[src/rtl/seq_det_scan_ctrl.sv]
// Word-level controller for a serial 1011 Mealy detector: serializes words MSB-first,
// attributes detector matches to bit indices and reports per-word results.
module seq_det_scan_ctrl #(
  parameter int W       = 16,
  parameter int DET_LAT = 1,
  parameter int CNT_W   = $clog2(W + 1),
  parameter int POS_W   = $clog2(W),
  parameter int TOT_W   = 16
) (
  input  logic             clock,
  input  logic             rst,
  input  logic             s_valid,
  output logic             s_ready,
  input  logic [W-1:0]     s_data,
  input  logic             s_restart,
  output logic             det_bit,
  output logic             det_rst,
  input  logic             det_match,
  output logic             r_valid,
  input  logic             r_ready,
  output logic [CNT_W-1:0] r_count,
  output logic             r_hit,
  output logic [POS_W-1:0] r_first_pos,
  output logic [TOT_W-1:0] total_matches,
  output logic             busy
);

  localparam int DC_W = (DET_LAT > 1) ? $clog2(DET_LAT) : 1;

  typedef enum logic [2:0] {
    IDLE   = 3'd0,
    CLR    = 3'd1,
    SHIFT  = 3'd2,
    DRAIN  = 3'd3,
    REPORT = 3'd4
  } state_t;

  state_t             state_r;
  state_t             state_nxt_s;
  logic [W-1:0]       buf_r;
  logic [W-1:0]       buf_nxt_s;
  logic [POS_W-1:0]   shift_cnt_r;
  logic [DC_W-1:0]    drain_cnt_r;
  logic [DET_LAT-1:0] tag_v_r;
  logic [POS_W-1:0]   tag_idx_r [DET_LAT];
  logic               accept_s;
  logic               hit_now_s;

  assign accept_s  = (state_r == IDLE) && s_valid;
  assign hit_now_s = tag_v_r[DET_LAT-1] && det_match;

  // Next-state and next-buffer logic; the buffer shifts left so its MSB is the bit on the wire.
  always_comb begin
    state_nxt_s = state_r;
    buf_nxt_s   = buf_r;
    case (state_r)
      IDLE: begin
        if (s_valid) begin
          buf_nxt_s   = s_data;
          state_nxt_s = s_restart ? CLR : SHIFT;
        end else begin
          state_nxt_s = IDLE;
        end
      end
      CLR: state_nxt_s = SHIFT;
      SHIFT: begin
        buf_nxt_s = {buf_r[W-2:0], 1'b0};
        if (shift_cnt_r == POS_W'(W - 1)) begin
          state_nxt_s = DRAIN;
        end else begin
          state_nxt_s = SHIFT;
        end
      end
      DRAIN: begin
        if (drain_cnt_r == DC_W'(DET_LAT - 1)) begin
          state_nxt_s = REPORT;
        end else begin
          state_nxt_s = DRAIN;
        end
      end
      REPORT: begin
        if (r_ready) begin
          state_nxt_s = IDLE;
        end else begin
          state_nxt_s = REPORT;
        end
      end
      default: state_nxt_s = IDLE;
    endcase
  end

  // State, buffer, cycle counters and registered control outputs decoded from the next state.
  always_ff @(posedge clock) begin
    if (rst) begin
      state_r     <= IDLE;
      buf_r       <= {W{1'b0}};
      shift_cnt_r <= {POS_W{1'b0}};
      drain_cnt_r <= {DC_W{1'b0}};
      s_ready     <= 1'b1;
      busy        <= 1'b0;
      r_valid     <= 1'b0;
      det_rst     <= 1'b0;
      det_bit     <= 1'b0;
    end else begin
      state_r     <= state_nxt_s;
      buf_r       <= buf_nxt_s;
      shift_cnt_r <= (state_r == SHIFT) ? shift_cnt_r + POS_W'(1) : {POS_W{1'b0}};
      drain_cnt_r <= (state_r == DRAIN) ? drain_cnt_r + DC_W'(1) : {DC_W{1'b0}};
      s_ready     <= (state_nxt_s == IDLE);
      busy        <= (state_nxt_s != IDLE);
      r_valid     <= (state_nxt_s == REPORT);
      det_rst     <= (state_nxt_s == CLR);
      det_bit     <= (state_nxt_s == SHIFT) && buf_nxt_s[W-1];
    end
  end

  // Tag pipeline: the tag reaching the last stage lines up with the detector's answer for that bit.
  always_ff @(posedge clock) begin
    if (rst) begin
      tag_v_r <= {DET_LAT{1'b0}};
      for (int i = 0; i < DET_LAT; i++) begin
        tag_idx_r[i] <= {POS_W{1'b0}};
      end
    end else begin
      tag_v_r[0]   <= (state_r == SHIFT);
      tag_idx_r[0] <= shift_cnt_r;
      for (int i = 1; i < DET_LAT; i++) begin
        tag_v_r[i]   <= tag_v_r[i-1];
        tag_idx_r[i] <= tag_idx_r[i-1];
      end
    end
  end

  // Per-word result fields and the saturating running total.
  always_ff @(posedge clock) begin
    if (rst) begin
      r_count       <= {CNT_W{1'b0}};
      r_hit         <= 1'b0;
      r_first_pos   <= {POS_W{1'b0}};
      total_matches <= {TOT_W{1'b0}};
    end else begin
      if (accept_s) begin
        r_count     <= {CNT_W{1'b0}};
        r_hit       <= 1'b0;
        r_first_pos <= {POS_W{1'b0}};
      end else if (hit_now_s) begin
        r_count <= r_count + CNT_W'(1);
        if (!r_hit) begin
          r_hit       <= 1'b1;
          r_first_pos <= tag_idx_r[DET_LAT-1];
        end
      end
      if (hit_now_s && (total_matches != {TOT_W{1'b1}})) begin
        total_matches <= total_matches + TOT_W'(1);
      end
    end
  end

endmodule
[config.mk]
export PLATFORM = ihp-sg13g2
export DESIGN_NAME = seq_det_scan_ctrl
export DESIGN_NICKNAME = d
export VERILOG_FILES = /design/src/rtl/seq_det_scan_ctrl.sv
export SDC_FILE = /design/constraint.sdc
export NUM_CORES = 1
export LEC_CHECK = 0
export BUFFER_PORTS_ARGS = -buffer_cell sg13g2_buf_2
export CAP_MARGIN = 5
export CORE_MARGIN = 35
export CORE_UTILIZATION = 55
export DETAILED_ROUTE_END_ITERATION = 7
export PLACE_DENSITY_LB_ADDON = 0.15
export SLEW_MARGIN = 15
export SYNTH_ARGS = -nofsm -noshare
export SYNTH_HDL_FRONTEND = slang
export SYNTH_SLANG_ARGS = --single-unit
[constraint.sdc]
create_clock -name clock -period 2.8 [get_ports clock]
set_input_delay 0 -clock clock [delete_from_list [all_inputs] [get_ports clock]]
set_output_delay 0 -clock clock [all_outputs]
set_load 0.02 [all_outputs]
==> reports/metrics.cfg, run 1 <==
[sta]
slew_violations=0
tns_ns=0
slew_headroom_pct=83.6
fin_crit_ns=1.37
worst_hold_slack_ns=0.0190
fin_skew_ns=0.00326
tightest_slew_ns=0.412
drv_fanout=1
min_period_over_period_pct=48.9
rsz0062_at_grt=no
fmax_ghz=0.730
hold_viol=0
fin_ws_ns=1.43
setup_viol=0

[detailed_routing]
via_count=2493
routedWlPerCell_um=23.9
routed-wl-metal3_um=4320
wl_um=10800
wl_metal4_um=175
route.detailed.drc=0
metal2Wirelength_um=6280
initialDrtViolationCount=148
ant_nets=0
vias_per_cell=5.53
dr.pass1.iters=4

[global_routing]
grt_pass1_vias=2501
antenna_found_initial=0
grt_remaining_overflow=0
grt_start_max_net_pins=17
grt.total_usage_pct=5.29
grt_pass1_wl_um=16700

[cells_and_area]
regArea_um2=2890
drive_above_1_share_pct=16.6
finalInstanceArea_um2=6780
fillers=358
final_nets=470
diodes=0
multiInputGateArea_um2=1980
area_growth_pct=34.4

[synth]
syn_area_um2=5050
ys_seq_area_share_pct=57.3
ys_seq_elements=59
synth_commonest_cells=dfrbpq_1 (59), a21oi_1 (32), nand2_1 (28), nor2_1 (23), nor3_1 (18)
synthTopCellsByArea=dfrbpq_1 (57%), a21oi_1 (5.8%), nand2_1 (4.0%)
synth_warnings=1
synth_top_area_share_pct=57.3
yosysUniqueCellTypes=31
syn_avg_cell_area_um2=17.5
synthCells=289
synth_ff_type=dfrbpq_1
yosysMostFrequentCell=dfrbpq_1
synth_largest_area_cell=dfrbpq_1

[setup_path]
critPathMaxStageDelay_ns=0.37
start_kind=register
cpLargestDelayFamily=buffers and inverters
cp_slowest_cell=dlygate4sd3_1
arrival_ns=1.58
rrSetupSlack_ns=1.43
cp-end-kind=register
crit_type=register to register
rr_endpoint=buf_r[13]
cp_max_fo=8
required_ns=3.01
timing.rr.start=state_r[0]
reg2regPathDepth=6
crit_chain=or2_1 > nor2_2 > buf_1 > a22oi_1 > a21oi_1 > dlygate4sd3_1
crit_buf_inv=2

[power]
powerDensity_nw_per_um2=294
p_leak_uw=0.162
peakVddDrop_mv=2.13

[clock_network]
cts_tree=built
clkTransAtPathRegs_ns=0.03
cts_resized=0
clock_latency_ns=0.33
root_buffer=buf_4
cts_made_buffers=17
clock-sinks=59
cts_setup_buffers=0
ctsHoldBuffers=23
htreeDepth=4
clockBufferDepth=2

[place]
place_area_um2=5990
numPortBuffers=52
dpl_worst_slack_ns=1.52
place_congestion=0.516
dp_hpwl_um=8040

[die]
fp.dieW_um=166
rows=24
die-height_um=166
n_tap_cell=0
design.die.area_um2=27500
io_pins=53
core_area_um2=8670
start_util_pct=58.2

[status]
status=finished, violations left
violations=fanout limit

[flow_run]
max_cap_viol_count=0

[hold_path]
hold_end=state_r[1]
hold_path_class=input pin to register
hold_depth=4
min_from=s_valid

==> sequential cells by signal (all words and copies together), names as in the netlist <==
name           flops
buf_r             16
busy               1
det_bit            1
det_rst            1
drain_cnt_r        1
r_count            5
r_first_pos        4
r_hit              1
r_valid            1
s_ready            1
shift_cnt_r        4
state_r            2
tag_idx_r          4
tag_v_r            1
total_matches     16
==> worst max path at each step <==
stage                          start                 to  slack [ns]  cells after the start
floorplan           total_matches[6]   total_matches[2]        1.63                      4
global placement    total_matches[6]   total_matches[2]        1.59                      4
detailed placement  total_matches[6]   total_matches[4]        1.52                      4
CTS                       state_r[0]          buf_r[13]        1.45                      6
global route        total_matches[6]  total_matches[13]        1.35                      4
finish                    state_r[0]          buf_r[13]        1.43                      6
==> cell families (layout without fill, tap and decap cells) <==
logic type             after synthesis  in the layout  synth area share (%)
buffers and inverters               26            130                  3.31
AND/OR/NAND/NOR                    127            127                  23.7
XOR/XNOR                             8              8                  2.30
other                                1             59                 0.144
flip-flops                          59             59                  57.3
AO/OA/AOI/OAI                       68             68                  13.3
==> cell usage in the layout (no fill, tap or decap), drive strengths merged, types with 10 or more instances in the layout <==
cell	n
dfrbpq	59
inv	19
buf	88
o21ai	14
dlygate4sd3	23
nor2	24
tiehi	59
a22oi	17
nand2	28
a21oi	32
nand4	10
nor3	20
==> where the power goes <==
| group | total (µW) | switching (µW) | internal, µW |
|---|---|---|---|
| combinational | 123 | 69.5 | 53.7 |
| clock | 681 | 246 | 435 |
| sequential | 1190 | 13.4 | 1180 |
==> through the flow <==
stage | util (%) | total power [µW] | instances
after detailed placement | 69.1 | 1300 | 406
after CTS | 78.3 | 2000 | 451
after floorplan | - | 1260 | 347
final | 78.3 | 1990 | 451
after global routing | 78.3 | 2050 | 451
after global placement | 69.1 | 1300 | 406
==> worst min-delay path: stages <==
cell	delay [ns]
buf_2	0.07
nor2b_1	0.09
o21ai_1	0.11
nor3_1	0.05
==> final cells by class <==
type                    count  share of cell area, %
clock buffers              17                   5.78
clock inverters             5                  0.401
inverters                  14                   1.12
multi-input cells         203                   29.2
flip-flops and latches     59                   42.6
tie cells                  59                   6.31
repair buffers             94                   14.5
==> per-layer routing <==
layer | track usage [%] | up-vias | part of all wire (%)
Metal1 | - | 1341 | -
Metal2 | 14.1 | 1099 | 58
Metal3 | 7.69 | 53 | 40
Metal4 | 0 | 0 | 1.6
Metal5 | 0 | - | 0
(Power assumes the default switching activity.)
==> run 2: changes to the inputs <==
==> constraint.sdc (replaced) <==
create_clock -name clock -period 1.3 [get_ports clock]
set_input_delay 0 -clock clock [delete_from_list [all_inputs] [get_ports clock]]
set_output_delay 0 -clock clock [all_outputs]
set_load 0.02 [all_outputs]
==> run 2 against run 1 <==
The flow still finishes with violations (fanout limit). Total power up 110%. Fmax up 12%. Critical path type unchanged. Critical path depth down 1. Clock skew about the same. Via count up 0.20%. Largest power group unchanged. Core utilization down 0.063 points. Non-clock buffer count up 1. Clock power up 110%. Global-route usage down 0.27 points. Sequential power up 120%.
==> reports/metrics.cfg, run 2 (synthesized netlist as in run 1, its figures left out) <==
[die]
die-height_um=166  ; unchanged
design.die.area_um2=27500  ; unchanged
n_tap_cell=0  ; unchanged
rows=24  ; unchanged
fp.dieW_um=166  ; unchanged
io_pins=53  ; unchanged
start_util_pct=58.2  ; unchanged
core_area_um2=8670  ; unchanged

[cells_and_area]
finalInstanceArea_um2=6780  ; about the same
final_cell_mix=dfrbpq_1 (59), tiehi (59), buf_2 (55)
largestRegisters=buf_r: 16 flops, total_matches: 16 flops, r_count: 5 flops
final_nets=471  ; +0.21%
fillers=375  ; +4.7%
drive_above_1_share_pct=17.3  ; +0.63 points
area_growth_pct=34.3  ; about the same
diodes=0  ; unchanged

[place]
dpl_worst_slack_ns=0.103  ; -1.41 ns
place_area_um2=6010  ; +0.45%
place_congestion=0.514  ; -0.45%
dp_hpwl_um=7710  ; -4.1%
numPortBuffers=52  ; unchanged

[detailed_routing]
metal2Wirelength_um=5730  ; -8.8%
initialDrtViolationCount=201  ; +36%
via_count=2498  ; +0.20%
wl_metal4_um=296  ; +69%
routed-wl-metal3_um=4050  ; -6.3%
wl_um=10100  ; -6.3%
dr.pass1.iters=4  ; unchanged
vias_per_cell=5.53  ; about the same
route.detailed.drc=0  ; unchanged
routedWlPerCell_um=22.3  ; -6.5%
ant_nets=0  ; unchanged

[sta]
slew_violations=0  ; unchanged
fmax_ghz=0.821  ; +12%
drv_fanout=1  ; unchanged
tns_ns=0  ; unchanged
tightest_slew_ns=0.295  ; -0.117 ns
setup_viol=0  ; unchanged
slew_headroom_pct=88.2  ; +4.7 points
min_period_over_period_pct=93.7  ; +45 points
fin_skew_ns=0.00340  ; +0.000137 ns
fin_crit_ns=1.22  ; -0.152 ns
hold_viol=0  ; unchanged
rsz0062_at_grt=no
fin_ws_ns=0.0825  ; -1.35 ns

[setup_path]
crit_buf_inv=1  ; -1
required_ns=1.48  ; -1.53 ns
cp_max_fo=8  ; unchanged
crit_chain=nand4_1 > buf_1 > nor3_2 > nand3_1 > a221oi_1
critPathMaxStageDelay_ns=0.25  ; -0.12 ns
start_kind=register
cp_slowest_cell=dfrbpq_1
rrSetupSlack_ns=0.08  ; -1.35 ns
crit_type=register to register
cpLargestDelayFamily=simple AND/OR/NAND/NOR gates
cp-end-kind=register
arrival_ns=1.40  ; -0.18 ns

[global_routing]
grt_pass1_vias=2387  ; -4.6%
grt_remaining_overflow=0  ; unchanged
grt.total_usage_pct=5.02  ; -0.27 points
grt_start_max_net_pins=17  ; unchanged
antenna_found_initial=0  ; unchanged
grt_pass1_wl_um=15700  ; -5.9%

[clock_network]
cts_resized=0  ; unchanged
cts_made_buffers=17  ; unchanged
clockBufferDepth=2  ; unchanged
cts_tree=built
clock-sinks=59  ; unchanged
htreeDepth=4  ; unchanged
cts_setup_buffers=0  ; unchanged
root_buffer=buf_4
clkTransAtPathRegs_ns=0.03  ; about the same
clock_latency_ns=0.33  ; about the same

[status]
violations=fanout limit
status=finished, violations left

[power]
powerDensity_nw_per_um2=629  ; +110%
p_leak_uw=0.161  ; -0.42%
peakVddDrop_mv=5.13  ; +140%

[hold_path]
hold_path_class=input pin to register

[flow_run]
max_cap_viol_count=0  ; unchanged

## run 2: cell types whose count changed in the layout (fill, tap and decap cells not counted), sizes merged
cell         previous run  this run
dlygate4sd3            23        21
buf                    88        91
## run 2: worst register-to-register path, delay by kind of cell, from the launching register on
| kind | cells | stage delay [ns] |
|---|---|---|
| buf+inv | 1 | 0.16 |
| compound gates | 1 | 0.18 |
| flops | 1 | 0.25 |
| simple gates | 3 | 0.49 |
## run 2: metrics by stage
stage | std cells | hold slack [ns] | util, % | total power [µW]
final | 452 | 0.0222 | 78.2 | 4260
after global routing | 452 | 0.00809 | 78.2 | 4390
after CTS | 452 | 0.00841 | 78.2 | 4280
after detailed placement | 409 | 0.184 | 69.4 | 2800
after global placement | 409 | 0.182 | 69.4 | 2790
after floorplan | 347 | 0.0905 | - | 2720
## run 2: worst paths after layout
path         depth (start not counted)        startpoint                 to
min                                  4           s_valid         state_r[1]
min reg2reg                          2   tag_idx_r[0][0]     r_first_pos[0]
max reg2reg                          5  total_matches[6]  total_matches[13]
max                                  5  total_matches[6]  total_matches[13]
## run 2: layer usage
layer	part of all wire (%)	track usage [%]	vias up
Metal2	57	13.5	1069
Metal5	0.20	0	-
Metal1	-	-	1353
Metal3	40	7.27	73
Metal4	2.9	0	3
## run 2: final cells by class
| class | count | area (µm²) | area share (%) |
|---|---|---|---|
| clock inverter | 5 | 27.2 | 0.402 |
| tie | 59 | 428 | 6.32 |
| timing repair buffer | 95 | 980 | 14.5 |
| multi-input combinational | 203 | 1980 | 29.3 |
| inverter | 14 | 76.2 | 1.12 |
| clock buffer | 17 | 392 | 5.78 |
| sequential | 59 | 2890 | 42.7 |
## run 2: repair_timing
item | in CTS | in global routing
hold endpoints to repair | 24 | 0
hold buffers | 21 | 0
endpoints found under the setup margin | 0 | 0
## run 2: where the power goes
group	switching (µW)	total (µW)	internal, µW
clock	506	1440	936
combinational	143	255	112
sequential	28.8	2560	2540
total	677	4260	3580
==> run 3: changes to the inputs <==
--- a/config.mk
+++ b/config.mk
@@ -7,10 +7,11 @@
 export LEC_CHECK = 0
 export BUFFER_PORTS_ARGS = -buffer_cell sg13g2_buf_2
 export CAP_MARGIN = 5
-export CORE_MARGIN = 35
+export CORE_MARGIN = 24
 export CORE_UTILIZATION = 55
 export DETAILED_ROUTE_END_ITERATION = 7
 export PLACE_DENSITY_LB_ADDON = 0.15
+export REMOVE_ABC_BUFFERS = 1
 export SLEW_MARGIN = 15
 export SYNTH_ARGS = -nofsm -noshare
 export SYNTH_HDL_FRONTEND = slang
==> run 3 against run 2 <==
The run still ends with fanout limit unresolved. Wire length decreased by 2.6%. Die area decreased by 25%. Worst hold slack improved by 0.0059 ns. Flip-flop and latch count unchanged. Highest routed layer is now Metal4.
==> reports/metrics.cfg, run 3 (synthesized netlist as in run 1, its figures left out) <==
[flow_run]
max_cap_viol_count=0  ; unchanged

[sta]
tightest_slew_ns=0.221  ; -0.0746 ns
min_period_over_period_pct=88.8  ; -4.8 points
drv_fanout=1  ; unchanged
tns_ns=0  ; unchanged
slew_violations=0  ; unchanged
fmax_ghz=0.866  ; +5.5%
setup_viol=0  ; unchanged
fin_crit_ns=1.15  ; -0.0630 ns
rsz0062_at_grt=no
slew_headroom_pct=91.2  ; +3.0 points
hold_viol=0  ; unchanged
fin_skew_ns=0.00346  ; +0.0000683 ns

[cells_and_area]
regArea_um2=2890  ; unchanged
final_nets=475  ; +0.85%
finalInstanceArea_um2=6800  ; +0.32%
area_growth_pct=34.7
multiInputGateArea_um2=1990  ; +0.37%
drive_above_1_share_pct=16.7  ; -0.59 points
fillers=343  ; -8.5%
largestRegisters=buf_r: 16 flops, total_matches: 16 flops, r_count: 5 flops
diodes=0  ; unchanged
final_cell_mix=dfrbpq_1 (59), tiehi (59), buf_2 (52)

[power]
powerDensity_nw_per_um2=629  ; about the same
peakVddDrop_mv=4.35  ; -15%
p_leak_uw=0.161  ; +0.25%

[die]
die-height_um=144  ; -13%
core_area_um2=8670  ; unchanged
fp.dieW_um=144  ; -13%
rows=24  ; unchanged
n_tap_cell=0  ; unchanged
design.die.area_um2=20700  ; -25%
io_pins=53  ; unchanged
start_util_pct=58.2  ; unchanged

[clock_network]
clock-sinks=59  ; unchanged
clock_latency_ns=0.33  ; about the same
htreeDepth=4  ; unchanged
cts_made_buffers=17  ; unchanged
clockBufferDepth=2  ; unchanged
cts_tree=built
root_buffer=buf_4
clkTransAtPathRegs_ns=0.03  ; about the same
cts_setup_buffers=0  ; unchanged

[detailed_routing]
vias_per_cell=5.57  ; +0.83%
via_count=2541  ; +1.7%
route.detailed.drc=0  ; unchanged
initialDrtViolationCount=179  ; -11%
ant_nets=0  ; unchanged
wl_um=9830  ; -2.6%
routedWlPerCell_um=21.6  ; -3.5%
dr.pass1.iters=4  ; unchanged

[hold_path]
hold_path_class=input pin to register
min_from=s_valid

[place]
dp_hpwl_um=7290  ; -5.4%
place_congestion=0.478  ; -7.0%
numPortBuffers=52  ; unchanged
place_area_um2=6050  ; +0.51%

[setup_path]
cp-end-kind=register
cp-startpoint=total_matches[8]
crit_type=register to register
arrival_ns=1.37  ; -0.03 ns
cp_max_fo=6  ; -2
start_kind=register
timing.rr.start=total_matches[8]
required_ns=1.51  ; +0.03 ns

[global_routing]
grt_pass1_wl_um=15600  ; -1.1%
antenna_found_initial=0  ; unchanged
grt_remaining_overflow=0  ; unchanged
grt.total_usage_pct=6.81  ; +1.8 points
grt_start_max_net_pins=17  ; unchanged
grt_pass1_vias=2536  ; +6.2%

[status]
status=finished, violations left
violations=fanout limit

[run 3: worst max-delay path, cell delays in order, from the launching register on]
cell      delay (ns)
dfrbpq_1        0.23
nand4_1         0.13
buf_1           0.16
nor4_2          0.24
and4_1          0.21
or3_1           0.08
[run 3: layout make-up]
cell class,count,area share (%)
clock buffers,17,5.76
clock inverters,5,0.400
inverters,14,1.12
multi-input cells,203,29.3
flip-flops and latches,59,42.5
tie cells,59,6.30
repair buffers,99,14.6
[run 3: stage by stage]
stage / util [%] / hold slack, ns / power (µW) / setup WS [ns] / std cells
after floorplan: - / 0.0527 / 2700 / 0.0952 / 335
after global placement: 69.8 / 0.176 / 2790 / 0.236 / 414
after detailed placement: 69.8 / 0.176 / 2800 / 0.159 / 414
after CTS: 78.4 / 0.0120 / 4300 / 0.153 / 456
after global routing: 78.5 / 0.0241 / 4420 / 0.0485 / 456
final: 78.5 / 0.0282 / 4280 / 0.146 / 456
[run 3: final timing paths]
check | depth (start not counted) | endpoint | slack (ns)
max | 5 | total_matches[2] | 0.15
min | 4 | state_r[1] | 0.03
max reg2reg | 5 | total_matches[2] | 0.15
min reg2reg | 2 | r_first_pos[2] | 0.28
[run 3: where the power goes]
| group | internal [µW] | switching, µW |
|---|---|---|
| registers | 2530 | 27.9 |
| clock network | 936 | 521 |
| logic | 113 | 145 |
| total | 3580 | 694 |
[run 3: per-layer routing]
layer | global-route usage [%] | wire length [µm]
Metal2 | 17.7 | 5410
Metal5 | 0 | 0
Metal4 | 0.411 | 335
Metal3 | 10.1 | 4080
[run 3: repair_timing]
item                                   CTS  global route
hold buffers                            20             0
endpoints found under the hold margin   28             0
setup endpoints to repair                0             1
resized for setup                        0             1
